<file path="src/rtl/bus_cycle_pkg.sv">
`default_nettype none
// +----------------------------------------------------------------------+
// | bus_cycle_pkg : S-state encodings and bus strobe slot masks           |
// | Rev 1.0                                                               |
// +----------------------------------------------------------------------+
package bus_cycle_pkg;

  localparam int N_STATES = 6;

  typedef logic [N_STATES-1:0] state_t;

  localparam int S1_IDX = 0;
  localparam int S2_IDX = 1;
  localparam int S3_IDX = 2;
  localparam int S4_IDX = 3;
  localparam int S5_IDX = 4;
  localparam int S6_IDX = 5;

  localparam state_t S1 = 6'b000001;
  localparam state_t S2 = 6'b000010;
  localparam state_t S3 = 6'b000100;
  localparam state_t S4 = 6'b001000;
  localparam state_t S5 = 6'b010000;
  localparam state_t S6 = 6'b100000;

  localparam state_t ALE_SLOTS  = S1 | S4;
  localparam state_t PSEN_A     = S2 | S3;
  localparam state_t PSEN_B     = S5 | S6;
  // PSEN falls on the last tick of the lead state and stays low for the body state
  localparam state_t PSEN_LEAD  = S2 | S5;
  localparam state_t PSEN_BODY  = S3 | S6;
  localparam state_t XBUS_SLOTS = S1 | S2 | S3;

  function automatic state_t next_state(input state_t s);
    return {s[N_STATES-2:0], s[N_STATES-1]};
  endfunction

endpackage
`default_nettype wire

</file>
<file path="src/rtl/bus_cycle_seq_if.sv">
`default_nettype none
// +----------------------------------------------------------------------+
// | bus_cycle_seq_if : CU decode inputs, bus strobes and cycle status     |
// | Rev 1.0                                                               |
// +----------------------------------------------------------------------+
interface bus_cycle_seq_if
  import bus_cycle_pkg::*;
#(
  parameter int CYC_W = 2
) ();

  logic [CYC_W-1:0] cyc_len;
  logic             xdata;
  logic             xwr;
  logic             ready;
  state_t           s_state;
  logic             phase;
  logic [CYC_W-1:0] cyc_left;
  logic             op_valid;
  logic             instr_end;
  logic             ale;
  logic             psen_n;
  logic             rd_n;
  logic             wr_n;
  logic             wait_active;
  logic             wait_timeout;

  modport master (
    input  cyc_len, xdata, xwr, ready,
    output s_state, phase, cyc_left, op_valid, instr_end,
    output ale, psen_n, rd_n, wr_n, wait_active, wait_timeout
  );

  modport slave (
    output cyc_len, xdata, xwr, ready,
    input  s_state, phase, cyc_left, op_valid, instr_end,
    input  ale, psen_n, rd_n, wr_n, wait_active, wait_timeout
  );

endinterface
`default_nettype wire

</file>
<file path="src/rtl/bus_state_ticker.sv">
`default_nettype none
// +----------------------------------------------------------------------+
// | bus_state_ticker : tick counter, one-hot S-state and READY wait hold  |
// | Optional macro BUS_WAIT_EN enables the wait hold.   Rev 1.0           |
// +----------------------------------------------------------------------+
module bus_state_ticker
  import bus_cycle_pkg::*;
#(
  parameter int PH_PER_S = 2,
  parameter int WAIT_MAX = 7
) (
  input  logic   clk,
  input  logic   reset,
  input  logic   ready,
  input  logic   bus_active,
  output state_t state,
  output logic   phase,
  output logic   tick_zero,
  output state_t state_nxt,
  output logic   last_nxt,
  output logic   hold,
  output logic   wrap,
  output logic   wait_active,
  output logic   wait_timeout
);

  localparam int TICK_W = $clog2(PH_PER_S);
  localparam logic [TICK_W-1:0] TICK_LAST = TICK_W'(PH_PER_S - 1);

  logic              run;
  logic [TICK_W-1:0] tick;
  logic [TICK_W-1:0] tick_nxt;
  logic              last;

  assign last      = (tick == TICK_LAST);
  assign tick_zero = (tick == '0);

`ifdef BUS_WAIT_EN
  localparam int WCNT_W = $clog2(WAIT_MAX + 1);

  logic [WCNT_W-1:0] wait_cnt;
  logic              stall;
  logic              timeout;

  assign stall   = run && state[S3_IDX] && last && bus_active && !ready;
  assign hold    = stall && (wait_cnt < WCNT_W'(WAIT_MAX));
  assign timeout = stall && !hold;

  always_ff @(posedge clk) begin
    if (reset) begin
      wait_cnt     <= '0;
      wait_active  <= 1'b0;
      wait_timeout <= 1'b0;
    end else begin
      wait_active  <= hold;
      wait_timeout <= timeout;
      if (hold)
        wait_cnt <= wait_cnt + 1'b1;
      else if (state_nxt[S4_IDX] && !state[S4_IDX])
        wait_cnt <= '0;
    end
  end
`else
  logic unused_wait;
  assign unused_wait  = ^{ready, bus_active, 1'(WAIT_MAX)};
  assign hold         = 1'b0;
  assign wait_active  = 1'b0;
  assign wait_timeout = 1'b0;
`endif

  always_comb begin
    tick_nxt  = tick;
    state_nxt = state;
    if (run && !hold) begin
      if (last) begin
        tick_nxt  = '0;
        state_nxt = next_state(state);
      end else begin
        tick_nxt = tick + 1'b1;
      end
    end
  end

  assign last_nxt = (tick_nxt == TICK_LAST);
  assign wrap     = run && !hold && last && state[S6_IDX];

  // The first clock out of reset holds S1 tick 0 so the registered strobes can catch up
  always_ff @(posedge clk) begin
    if (reset) begin
      run   <= 1'b0;
      tick  <= '0;
      state <= S1;
      phase <= 1'b0;
    end else begin
      run   <= 1'b1;
      tick  <= tick_nxt;
      state <= state_nxt;
      phase <= last_nxt;
    end
  end

endmodule
`default_nettype wire

</file>
<file path="src/rtl/bus_cycle_seq.sv">
`default_nettype none
// +----------------------------------------------------------------------+
// | bus_cycle_seq : MCU51 machine-cycle sequencer and bus strobe driver   |
// | Optional macro BUS_WAIT_EN enables READY wait states.   Rev 1.0       |
// +----------------------------------------------------------------------+
module bus_cycle_seq
  import bus_cycle_pkg::*;
#(
  parameter int PH_PER_S = 2,
  parameter int CYC_W    = 2,
  parameter int WAIT_MAX = 7
) (
  input  logic            clk,
  input  logic            reset,
  bus_cycle_seq_if.master bus
);

  state_t           state;
  state_t           state_nxt;
  logic             phase;
  logic             tick_zero;
  logic             last_nxt;
  logic             hold;
  logic             wrap;
  logic             bus_active;

  logic [CYC_W-1:0] cyc_left;
  logic [CYC_W-1:0] cyc_left_nxt;
  logic             first;
  logic             first_nxt;
  logic             xcyc;
  logic             xcyc_nxt;
  logic             xd;
  logic             xw;
  logic             sample;

  logic             ale_r;
  logic             psen_n_r;
  logic             rd_n_r;
  logic             wr_n_r;
  logic             op_valid_r;
  logic             instr_end_r;

  logic             ale_nxt;
  logic             fetch_nxt;
  logic             psen_lo_nxt;
  logic             rd_lo_nxt;
  logic             wr_lo_nxt;

  assign bus_active = !psen_n_r || !rd_n_r || !wr_n_r;

  bus_state_ticker #(
    .PH_PER_S (PH_PER_S),
    .WAIT_MAX (WAIT_MAX)
  ) u_ticker (
    .clk          (clk),
    .reset        (reset),
    .ready        (bus.ready),
    .bus_active   (bus_active),
    .state        (state),
    .phase        (phase),
    .tick_zero    (tick_zero),
    .state_nxt    (state_nxt),
    .last_nxt     (last_nxt),
    .hold         (hold),
    .wrap         (wrap),
    .wait_active  (bus.wait_active),
    .wait_timeout (bus.wait_timeout)
  );

  assign sample = first && state[S4_IDX] && tick_zero;

  // xcyc marks the data-transfer machine cycle that follows the MOVX opcode fetch
  always_comb begin
    cyc_left_nxt = cyc_left;
    first_nxt    = first;
    xcyc_nxt     = xcyc;
    if (sample) begin
      cyc_left_nxt = (bus.xdata && bus.cyc_len == '0) ? CYC_W'(1) : bus.cyc_len;
    end else if (wrap) begin
      xcyc_nxt = first && xd && (cyc_left != '0);
      if (cyc_left != '0) begin
        cyc_left_nxt = cyc_left - 1'b1;
        first_nxt    = 1'b0;
      end else begin
        first_nxt    = 1'b1;
      end
    end
  end

  // Strobes are computed from the next state so they register in step with it
  assign ale_nxt     = (|(state_nxt & ALE_SLOTS)) && !(xcyc_nxt && state_nxt[S1_IDX]);
  assign fetch_nxt   = (|(state_nxt & PSEN_BODY)) || ((|(state_nxt & PSEN_LEAD)) && last_nxt);
  assign psen_lo_nxt = fetch_nxt
                       && !(xcyc_nxt && (|(state_nxt & PSEN_A)))
                       && !(first_nxt && xd && (|(state_nxt & PSEN_B)));
  assign rd_lo_nxt   = xcyc_nxt && !xw && (|(state_nxt & XBUS_SLOTS));
  assign wr_lo_nxt   = xcyc_nxt &&  xw && (|(state_nxt & XBUS_SLOTS));

  always_ff @(posedge clk) begin
    if (reset) begin
      cyc_left    <= '0;
      first       <= 1'b1;
      xcyc        <= 1'b0;
      xd          <= 1'b0;
      xw          <= 1'b0;
      ale_r       <= 1'b0;
      psen_n_r    <= 1'b1;
      rd_n_r      <= 1'b1;
      wr_n_r      <= 1'b1;
      op_valid_r  <= 1'b0;
      instr_end_r <= 1'b0;
    end else begin
      cyc_left    <= cyc_left_nxt;
      first       <= first_nxt;
      xcyc        <= xcyc_nxt;
      if (sample) begin
        xd <= bus.xdata;
        xw <= bus.xwr;
      end
      ale_r       <= ale_nxt;
      psen_n_r    <= !psen_lo_nxt;
      rd_n_r      <= !rd_lo_nxt;
      wr_n_r      <= !wr_lo_nxt;
      op_valid_r  <= state_nxt[S3_IDX] && last_nxt && first_nxt && !hold;
      instr_end_r <= state_nxt[S6_IDX] && last_nxt && (cyc_left_nxt == '0);
    end
  end

  assign bus.s_state   = state;
  assign bus.phase     = phase;
  assign bus.cyc_left  = cyc_left;
  assign bus.op_valid  = op_valid_r;
  assign bus.instr_end = instr_end_r;
  assign bus.ale       = ale_r;
  assign bus.psen_n    = psen_n_r;
  assign bus.rd_n      = rd_n_r;
  assign bus.wr_n      = wr_n_r;

endmodule
`default_nettype wire

</file>
<file path="src/flat_wrapper.sv">
// flat-port wrapper written by rule: the top's interface ports become plain ports
module bus_cycle_seq_flat import bus_cycle_pkg::*;
#(
  parameter int PH_PER_S = 2,
  parameter int CYC_W    = 2,
  parameter int WAIT_MAX = 7
)
  (clk, reset, bus_cyc_len, bus_xdata, bus_xwr, bus_ready, bus_s_state, bus_phase, bus_cyc_left, bus_op_valid, bus_instr_end, bus_ale, bus_psen_n, bus_rd_n, bus_wr_n, bus_wait_active, bus_wait_timeout);
  bus_cycle_seq_if #(.CYC_W(CYC_W)) bus_i ();
  input  logic clk;
  input  logic reset;
  input wire logic [$bits(bus_i.cyc_len)-1:0] bus_cyc_len;
  input wire logic [$bits(bus_i.xdata)-1:0] bus_xdata;
  input wire logic [$bits(bus_i.xwr)-1:0] bus_xwr;
  input wire logic [$bits(bus_i.ready)-1:0] bus_ready;
  output wire logic [$bits(bus_i.s_state)-1:0] bus_s_state;
  output wire logic [$bits(bus_i.phase)-1:0] bus_phase;
  output wire logic [$bits(bus_i.cyc_left)-1:0] bus_cyc_left;
  output wire logic [$bits(bus_i.op_valid)-1:0] bus_op_valid;
  output wire logic [$bits(bus_i.instr_end)-1:0] bus_instr_end;
  output wire logic [$bits(bus_i.ale)-1:0] bus_ale;
  output wire logic [$bits(bus_i.psen_n)-1:0] bus_psen_n;
  output wire logic [$bits(bus_i.rd_n)-1:0] bus_rd_n;
  output wire logic [$bits(bus_i.wr_n)-1:0] bus_wr_n;
  output wire logic [$bits(bus_i.wait_active)-1:0] bus_wait_active;
  output wire logic [$bits(bus_i.wait_timeout)-1:0] bus_wait_timeout;
  assign bus_i.cyc_len = bus_cyc_len;
  assign bus_i.xdata = bus_xdata;
  assign bus_i.xwr = bus_xwr;
  assign bus_i.ready = bus_ready;
  assign bus_s_state = bus_i.s_state;
  assign bus_phase = bus_i.phase;
  assign bus_cyc_left = bus_i.cyc_left;
  assign bus_op_valid = bus_i.op_valid;
  assign bus_instr_end = bus_i.instr_end;
  assign bus_ale = bus_i.ale;
  assign bus_psen_n = bus_i.psen_n;
  assign bus_rd_n = bus_i.rd_n;
  assign bus_wr_n = bus_i.wr_n;
  assign bus_wait_active = bus_i.wait_active;
  assign bus_wait_timeout = bus_i.wait_timeout;
  bus_cycle_seq #(.PH_PER_S(PH_PER_S), .CYC_W(CYC_W), .WAIT_MAX(WAIT_MAX)) u_core (.clk(clk), .reset(reset), .bus(bus_i));
endmodule
</file>
<file path="config.mk">
export PLATFORM = ihp-sg13g2
export DESIGN_NAME = bus_cycle_seq_flat
export DESIGN_NICKNAME = d
export VERILOG_FILES = /design/src/rtl/bus_cycle_pkg.sv /design/src/rtl/bus_cycle_seq_if.sv /design/src/rtl/bus_state_ticker.sv /design/src/rtl/bus_cycle_seq.sv /design/src/flat_wrapper.sv
export SDC_FILE = /design/constraint.sdc
export NUM_CORES = 1
export LEC_CHECK = 0
export BUFFER_PORTS_ARGS = -buffer_cell sg13g2_buf_2
export CAP_MARGIN = 20
export CORE_UTILIZATION = 35
export DETAILED_ROUTE_END_ITERATION = 6
export PLACE_DENSITY = 0.59
export SYNTH_ARGS = -nofsm -noshare
export SYNTH_HDL_FRONTEND = slang
export SYNTH_HIERARCHICAL = 1
export SYNTH_SLANG_ARGS = --single-unit
export TNS_END_PERCENT = 20
</file>
<file path="constraint.sdc">
create_clock -name clk -period 1.12 [get_ports clk]
set_input_delay 0.056 -clock clk [delete_from_list [all_inputs] [get_ports clk]]
set_output_delay 0.056 -clock clk [all_outputs]
set_load 0.05 [all_outputs]
</file>
==> flow_summary.toml, run 1 <==
[place]
post-dp-hpwl_um = 2359
io_buffers = 20
dp_cells = 142
place.gp.congestion = 0.4893

[timing]
grt_setup_unrepaired = "no"
fin_tns_setup_ps = 0
setup_violations = 0
fin_crit_ps = 985.2
worst_pin_slew_ps = 190.4
fin_skew_ps = 2.875
relSlewSlack_pct = 92.41
post-route-period-util_pct = 87.96
drv_fanout = 0
finalHoldViolCount = 0
max_freq_mhz = 1015
finalMaxSlewViolations = 0

[detailed_routing]
viasPerCell = 5.054
routed_wl_um = 2920
avgRoutedWirePerCell_um = 19.73
dr.pass1.iters = 4
wl_metal3_um = 1335
postRouteAntennaNets = 0
wl_metal2_um = 1517
vias = 748
wl_metal4_um = 67
drc = 0
drt_iter0_drc = 70

[flow_run]
drv_cap = 0

[clocking]
clk_pin_slew_ps = 40
clock_latency_ps = 190
cts_buffer_depth = 2
h-tree-depth = 2
ctsHoldBuffers = 0
numCtsBuffers = 5
cts.root.buffer_cell = "buf_4"
cts.sinks = 20
tritoncts = "done"

[global_routing]
overflow = 0
grt_pass1_vias = 828
antenna_found_initial = 0
grt_max_degree = 9
grt_pass1_wl_um = 4809
track_usage_pct = 3.955

[die]
core_area_um2 = 4932
taps = 0
die-area_um2 = 11630
num_rows = 18
io-pin-count = 24
initial_core_util_pct = 37.67
die_x_um = 107.9
die_y_um = 107.9

[layout]
syn2layout_area_growth_pct = 21.58
final_core_util_pct = 45.81
top_regs = "u_core/u_ticker/state: 6 flops, u_core/bus.cyc_left: 2 flops"
drive_gt1_share_pct = 22.97
antennaDiodeCount = 0
fillers = 322
top_register = "u_core/u_ticker/state"
nNetsFinal = 157
fin_cells = 148
largest_register_ffs = 6

[setup_path]
path_class = "register to register"
start_kind = "register"
cpMaxStageDelayCell = "dfrbpq_1"
end_kind = "register"
arrival_ps = 1060
max_stage_delay_ps = 220
critPathRequiredTime_ps = 1190
cp_max_fo = 6
path_cells = "and3_2 > nand2b_1 > and3_1 > a21oi_2 > and4_1"

[pwr]
peakVddDrop_v = 0.004908
power_density_nw_per_um2 = 622.5
p_leak_nw = 171.7

[logic_synthesis]
netlist_area_um2 = 1858
yosysWarnings = 5
syn_area_per_cell_um2 = 18.40
synth_cells = 101

[run_status]
status = "completed"

[min_path]
hold_path_class = "input port to register"
[power breakdown]
part	total [W]	internal, W	switching [W]
Combinational	0.000125	0.0000502	0.0000749
Sequential	0.000971	0.000962	0.00000909
Clock	0.000310	0.000164	0.000146
[per-stage QoR]
step | power (W) | hold WS [ps] | area (um^2) | setup slack [ps]
2_1_floorplan | 0.001075 | 108.7 | 2003 | 21.88
4_1_cts | 0.001421 | 34.00 | 2250 | 88.14
3_3_place_gp | 0.001104 | 231.4 | 2177 | 125.1
6_report | 0.001406 | 44.21 | 2259 | 134.8
5_1_grt | 0.001466 | 45.55 | 2259 | 28.12
3_5_place_dp | 0.001105 | 234.2 | 2177 | 100.3
[cell type report]
| class | instances | area [um^2] | area share, % |
|---|---|---|---|
| multi-input combinational | 68 | 778.4 | 34.46 |
| sequential | 20 | 981.6 | 43.45 |
| tie | 23 | 166.9 | 7.390 |
| timing repair buffer | 26 | 226.8 | 10.04 |
| inverter | 6 | 32.66 | 1.446 |
| clock buffer | 5 | 72.58 | 3.213 |
[worst paths after layout]
path                       startpoint                    to  slack (ps)  cells after the start
min reg2reg                 u_core/xw       u_core/bus.wr_n         290                      1
min                             reset        u_core/bus.ale          40                      2
max          u_core/u_ticker/state[5]  u_core/bus.instr_end         130                      5
max reg2reg  u_core/u_ticker/state[5]  u_core/bus.instr_end         130                      5
[per-layer routing]
| metal | GRT usage [%] | vias to the layer above | share of wire, % |
|---|---|---|---|
| Metal1 | - | 428 | - |
| Metal2 | 9.360 | 303 | 52 |
| Metal3 | 6.753 | 17 | 46 |
| Metal4 | 0 | 0 | 2.3 |
| Metal5 | 0 | - | 0 |
[placed cells by master (no fill, tap or decap), drive strengths merged]
master / count
nand2: 2
xor2: 1
nand3: 4
a21o: 2
buf: 31
a21oi: 5
and4: 1
nand2b: 6
or2: 3
inv: 6
mux2: 13
and3: 3
dfrbpq: 20
nor2: 7
o21ai: 6
nor2b: 9
nand4: 1
nand3b: 3
tiehi: 20
and2: 2
tielo: 3
[repair_timing]
item / CTS / global route
setup endpoints to repair: 0 / 2
setup buffers: 0 / 1
resized for setup: 0 / 2
[worst max-delay path, delay by kind of cell, from the launching register on]
kind             cells  cell delay (ps)
AND/OR/NAND/NOR      4              580
flip-flops           1              220
AO/OA/AOI/OAI        1               60
(Power assumes the default switching activity.)
==> run 2, diff against run 1 <==
- PLACE_DENSITY: 0.59 -> 0.61
- SETUP_SLACK_MARGIN: not set -> 0.4
- clock period: 1.12 -> 0.8 ns (I/O delays scaled with it)
==> run 2 against run 1 <==
Net effect:
- the run now ends with negative setup slack unresolved
- critical path depth is 1 higher
- count of clock-buffer cells in the layout is 1 higher
- total power is 46% higher
- worst hold slack better by 21 ps
- flip-flop and latch count stayed put
- combinational power is 89% higher
- global-route usage is 0.27 points higher
- setup slack worse by 260 ps
- sequential power is 41% higher
- largest power group unchanged
==> flow_summary.toml, run 2 (synthesis results as in run 1) <==
[place]
place.gp.congestion = 0.4748
io_buffers = 20
post-dp-hpwl_um = 2504
dp_slack_ps = -125.4
dp_cells = 161

[clocking]
ctsHoldBuffers = 0
cts_buffer_depth = 2
cts.sinks = 20
clk_pin_slew_ps = 40
cts.root.buffer_cell = "buf_4"
h-tree-depth = 2
clock_latency_ps = 190
numCtsBuffers = 5
tritoncts = "done"

[global_routing]
grt_max_degree = 9
overflow = 0
grt_pass1_vias = 811
track_usage_pct = 4.222
grt_pass1_wl_um = 5061
antenna_found_initial = 0

[detailed_routing]
postRouteAntennaNets = 0
viasPerCell = 4.778
routed_wl_um = 3272
wl_metal3_um = 1301
avgRoutedWirePerCell_um = 19.13
vias = 817
dr.pass1.iters = 4
wl_metal4_um = 23
wl_metal2_um = 1947
drt_iter0_drc = 38
drc = 0

[layout]
nNetsFinal = 179
largest_register_ffs = 6
fin_cells = 171
final_common_cell = "buf_1"
top_regs = "u_core/u_ticker/state: 6 flops, u_core/bus.cyc_left: 2 flops"
antennaDiodeCount = 0
syn2layout_area_growth_pct = 47.75
top_register = "u_core/u_ticker/state"
layout_common_cells = "buf_1 (21), tiehi (20), buf_8 (14), buf_2 (12)"
drive_gt1_share_pct = 31.58

[run_status]
status = "finished with violations"
violations = "negative setup slack"

[timing]
finalMaxSlewViolations = 0
setup_violations = 12
max_freq_mhz = 1076
fin_ws_ps = -129.1
post-route-period-util_pct = 116.1
fin_worst_hold_slack_ps = 64.97
fin_crit_ps = 929.1
worst_pin_slew_ps = 167.7
relSlewSlack_pct = 93.31
fin_skew_ps = 2.601
finalHoldViolCount = 0
drv_fanout = 0
grt_setup_unrepaired = "yes"

[pwr]
finalPower_w = 0.002058
p_leak_nw = 158.1
peakVddDrop_v = 0.006816
power_density_nw_per_um2 = 749.8

[die]
taps = 0
die_y_um = 107.9
num_rows = 18
core_area_um2 = 4932
io-pin-count = 24
die_x_um = 107.9
initial_core_util_pct = 37.67
die-area_um2 = 11630

[setup_path]
critical-path-top-delay-family = "simple AND/OR/NAND/NOR gates"
path_cells = "nand2_2 > mux2_1 > o21ai_1 > inv_1 > o21ai_1 > nand3_1"
path_class = "register to register"
path_common_cell = "o21ai_1"
cp_num_buf_inv = 1
arrival_ps = 1000
cpMaxStageDelayCell = "dfrbpq_2"
critPathRequiredTime_ps = 870
max_stage_delay_ps = 200
cp_max_fo = 7
end_kind = "register"
start_kind = "register"

[flow_run]
drv_cap = 0

[min_path]
hold_path_class = "input port to register"
run 2: cell types whose count changed in the layout (fill, tap and decap cells not counted), moves of 8 or more:
| cell | before | now |
|---|---|---|
| buf_1 | 5 | 21 |
| buf_2 | 21 | 12 |
| buf_8 | 0 | 14 |
| dfrbpq_1 | 19 | 11 |
| dfrbpq_2 | 1 | 9 |
run 2: per-layer routing:
layer   share of wire, %  vias to the layer above  global-route usage [%]
Metal3                40                        8                   6.042
Metal4              0.70                        0                       0
Metal2                60                      337                   11.52
Metal5                 0                        -                       0
Metal1                 -                      472                       -
run 2: power by group:
group	switching [W]	internal (W)	total, W
clock	0.000211	0.000243	0.000455
sequential	0.0000153	0.00135	0.00137
combinational	0.000116	0.000120	0.000236
run 2: timing repair:
item,in CTS,in global routing
resized for setup,37,13
pin swaps,7,0
setup endpoints to repair,34,34
setup buffers,4,0
run 2: area by class of cell:
type,instances,area [um^2]
Sequential cell,20,996.1
Clock buffer,6,79.83
Multi-Input combinational cell,68,792.9
Tie cell,23,166.9
Fill cell,277,2186
Timing Repair Buffer,48,675.0
Inverter,6,34.47
run 2: worst paths after layout:
kind         slack [ps]                   end  depth (start not counted)           startpoint
min reg2reg         300       u_core/bus.wr_n                          1            u_core/xw
min                  60  u_core/bus.instr_end                          3       bus_cyc_len[1]
max                -130     u_core/bus.psen_n                          6  u_core/u_ticker/run
max reg2reg        -130     u_core/bus.psen_n                          6  u_core/u_ticker/run
run 2: worst min-delay path, stage by stage:
cell and delay (ps):
buf_2 60, a21oi_2 50, and4_1 70
run 2: through the flow:
stage,cell area [um^2],util (%),TNS (ps)
after floorplan,2009,-,-1111
after CTS,2673,54.19,-871.3
after global placement,2319,47.02,-691.9
after global routing,2745,55.67,-1694
after detailed placement,2319,47.02,-936.6
final,2745,55.67,-978.5
==> run 3, diff against run 2 <==
- REMOVE_ABC_BUFFERS: not set -> 1
==> run 3 against run 2 <==
Net effect:
- the flow still finishes with violations (negative setup slack)
- die area unchanged
- setup slack better by 22 ps
- utilization is 1.3 points lower
- total power decreased by 1.1%
- non-clock buffer count increased by 1
- combinational power shrank 6%
- clock skew rose by 0.65 ps
- register-to-register slack better by 20 ps
- wire length rose by 7.5%
- sequential power hardly changed
- worst hold slack improved by 4.4 ps
- critical path type unchanged
- largest power group unchanged
==> flow_summary.toml, run 3 (synthesis results as in run 1) <==
[detailed_routing]
wl_metal4_um = 99
wl_metal2_um = 1972
viasPerCell = 4.819
drt_iter0_drc = 33
postRouteAntennaNets = 0
wl_metal3_um = 1443
dr.pass1.iters = 4
routed_wl_um = 3516
drc = 0
avgRoutedWirePerCell_um = 20.56
vias = 824

[pwr]
p_clk_share_pct = 22.0
switchingPower_w = 0.0003469
power_frac_seq_pct = 67.1
power.internal_w = 0.001689
peakVddDrop_v = 0.005832
power_density_nw_per_um2 = 759.9
p_leak_nw = 159.6
pwr-share-comb_pct = 10.9
p_sw_share_pct = 17.03
finalPower_w = 0.002037

[layout]
layout_common_cells = "tiehi (20), buf_1 (18), buf_2 (16), buf_8 (12)"
syn2layout_area_growth_pct = 44.24
seq_area_um2 = 996.1
fin_cells = 171
final_core_util_pct = 54.34
top_regs = "u_core/u_ticker/state: 6 flops, u_core/bus.cyc_left: 2 flops"
drive_gt1_share_pct = 35.09
largest_register_ffs = 6
fillers = 283
nNetsFinal = 180
antennaDiodeCount = 0
multi_input_area_um2 = 807.4
final_common_cell = "tiehi"
top_register = "u_core/u_ticker/state"

[setup_path]
path_class = "register to register"
start_kind = "register"
cpMaxStageDelayCell = "dfrbpq_2"
max_stage_delay_ps = 200
path_common_cell = "o21ai_1"
end_kind = "register"
cp_max_fo = 5
path_cells = "and3_2 > nand2b_1 > o21ai_1 > o21ai_1 > and4_1"
critPathRequiredTime_ps = 870
arrival_ps = 980
r2r_cells = 5

[clocking]
cts_buffer_depth = 2
numCtsBuffers = 5
cts.sinks = 20
cts.root.buffer_cell = "buf_4"
tritoncts = "done"
ctsHoldBuffers = 0
h-tree-depth = 2
clock_latency_ps = 190
clk_pin_slew_ps = 40

[die]
core_area_um2 = 4932
io-pin-count = 24
die_y_um = 107.9
die_x_um = 107.9
die-area_um2 = 11630
taps = 0
initial_core_util_pct = 37.67
num_rows = 18

[global_routing]
grt_pass1_vias = 928
track_usage_pct = 4.691
overflow = 0
grt_pass1_wl_um = 5666
antenna_found_initial = 0
grt_max_degree = 9

[timing]
grt_setup_unrepaired = "yes"
setup_violations = 10
finalHoldViolCount = 0
max_freq_mhz = 1103
post-route-period-util_pct = 113.3
relSlewSlack_pct = 94.79
fin_crit_ps = 906.8
fin_skew_ps = 3.249
finalMaxSlewViolations = 0
drv_fanout = 0
fin_ws_ps = -106.8
worst_pin_slew_ps = 130.6

[place]
post-dp-hpwl_um = 2772
place.gp.congestion = 0.4916
io_buffers = 20
dp_cells = 161

[run_status]
status = "finished with violations"
violations = "negative setup slack"

[flow_run]
drv_cap = 0

[min_path]
hold_path_class = "input port to register"
worstHoldPathCells = 3
## run 3: changes by cell type in the layout (fill, tap and decap cells not counted)
cell | previous run | this run
buf_2 | 12 | 16
nor2b_1 | 7 | 8
nor2b_2 | 2 | 1
nor2_2 | 2 | 4
a21oi_2 | 2 | 4
buf_8 | 14 | 12
buf_16 | 2 | 0
nor2_1 | 5 | 3
buf_1 | 21 | 18
a21oi_1 | 3 | 1
buf_4 | 5 | 8
## run 3: final cells by class
| cell class | instances | area share [%] |
|---|---|---|
| tie | 23 | 6.229 |
| clock buffer | 5 | 2.708 |
| sequential | 20 | 37.17 |
| multi-input combinational | 68 | 30.13 |
| inverter | 6 | 1.286 |
| timing repair buffer | 49 | 22.48 |
## run 3: worst paths after layout
path	start	slack (ps)	end
max reg2reg	u_core/u_ticker/phase	-110	u_core/bus.instr_end
min reg2reg	u_core/xw	300	u_core/bus.wr_n
min	bus_cyc_len[1]	70	u_core/bus.instr_end
max	u_core/u_ticker/phase	-110	u_core/bus.instr_end
## run 3: power groups by stage
stage,combinational (W),clock (W),sequential (W)
2_1_floorplan,0.0000901,0,0.00141
3_3_place_gp,0.000185,0,0.00137
3_5_place_dp,0.000186,0,0.00137
4_1_cts,0.000215,0.000466,0.00137
5_1_grt,0.000239,0.000508,0.00137
6_report,0.000222,0.000448,0.00137
## run 3: layer usage
| metal | up-vias | part of all wire [%] | global-route usage [%] |
|---|---|---|---|
| Metal5 | - | 0 | 0 |
| Metal4 | 0 | 2.8 | 0 |
| Metal3 | 15 | 41 | 6.817 |
| Metal2 | 341 | 56 | 12.66 |
| Metal1 | 468 | - | - |
## run 3: what timing repair did
item	CTS	global route
resized for setup	35	14
setup endpoints to repair	34	34
pin swaps	11	6
gates cloned	0	0
setup buffers	4	1
## run 3: through the flow
stage | setup TNS, ps | cell area [um^2] | hold WS (ps) | worst slack, ps
after global routing | -1702 | 2680 | 61.60 | -188.1
after detailed placement | -1096 | 2319 | 280.4 | -150.5
after global placement | -651.5 | 2319 | 270.1 | -105.7
final | -852.1 | 2680 | 69.37 | -106.8
after CTS | -798.8 | 2611 | 61.19 | -108.9
after floorplan | -3381 | 1958 | 92.72 | -369.3
## run 3: worst max-delay path, delay by kind of cell, from the launching register on
kind | cells | cell delay (ps)
flops | 1 | 200
compound gates | 2 | 150
simple gates | 3 | 430
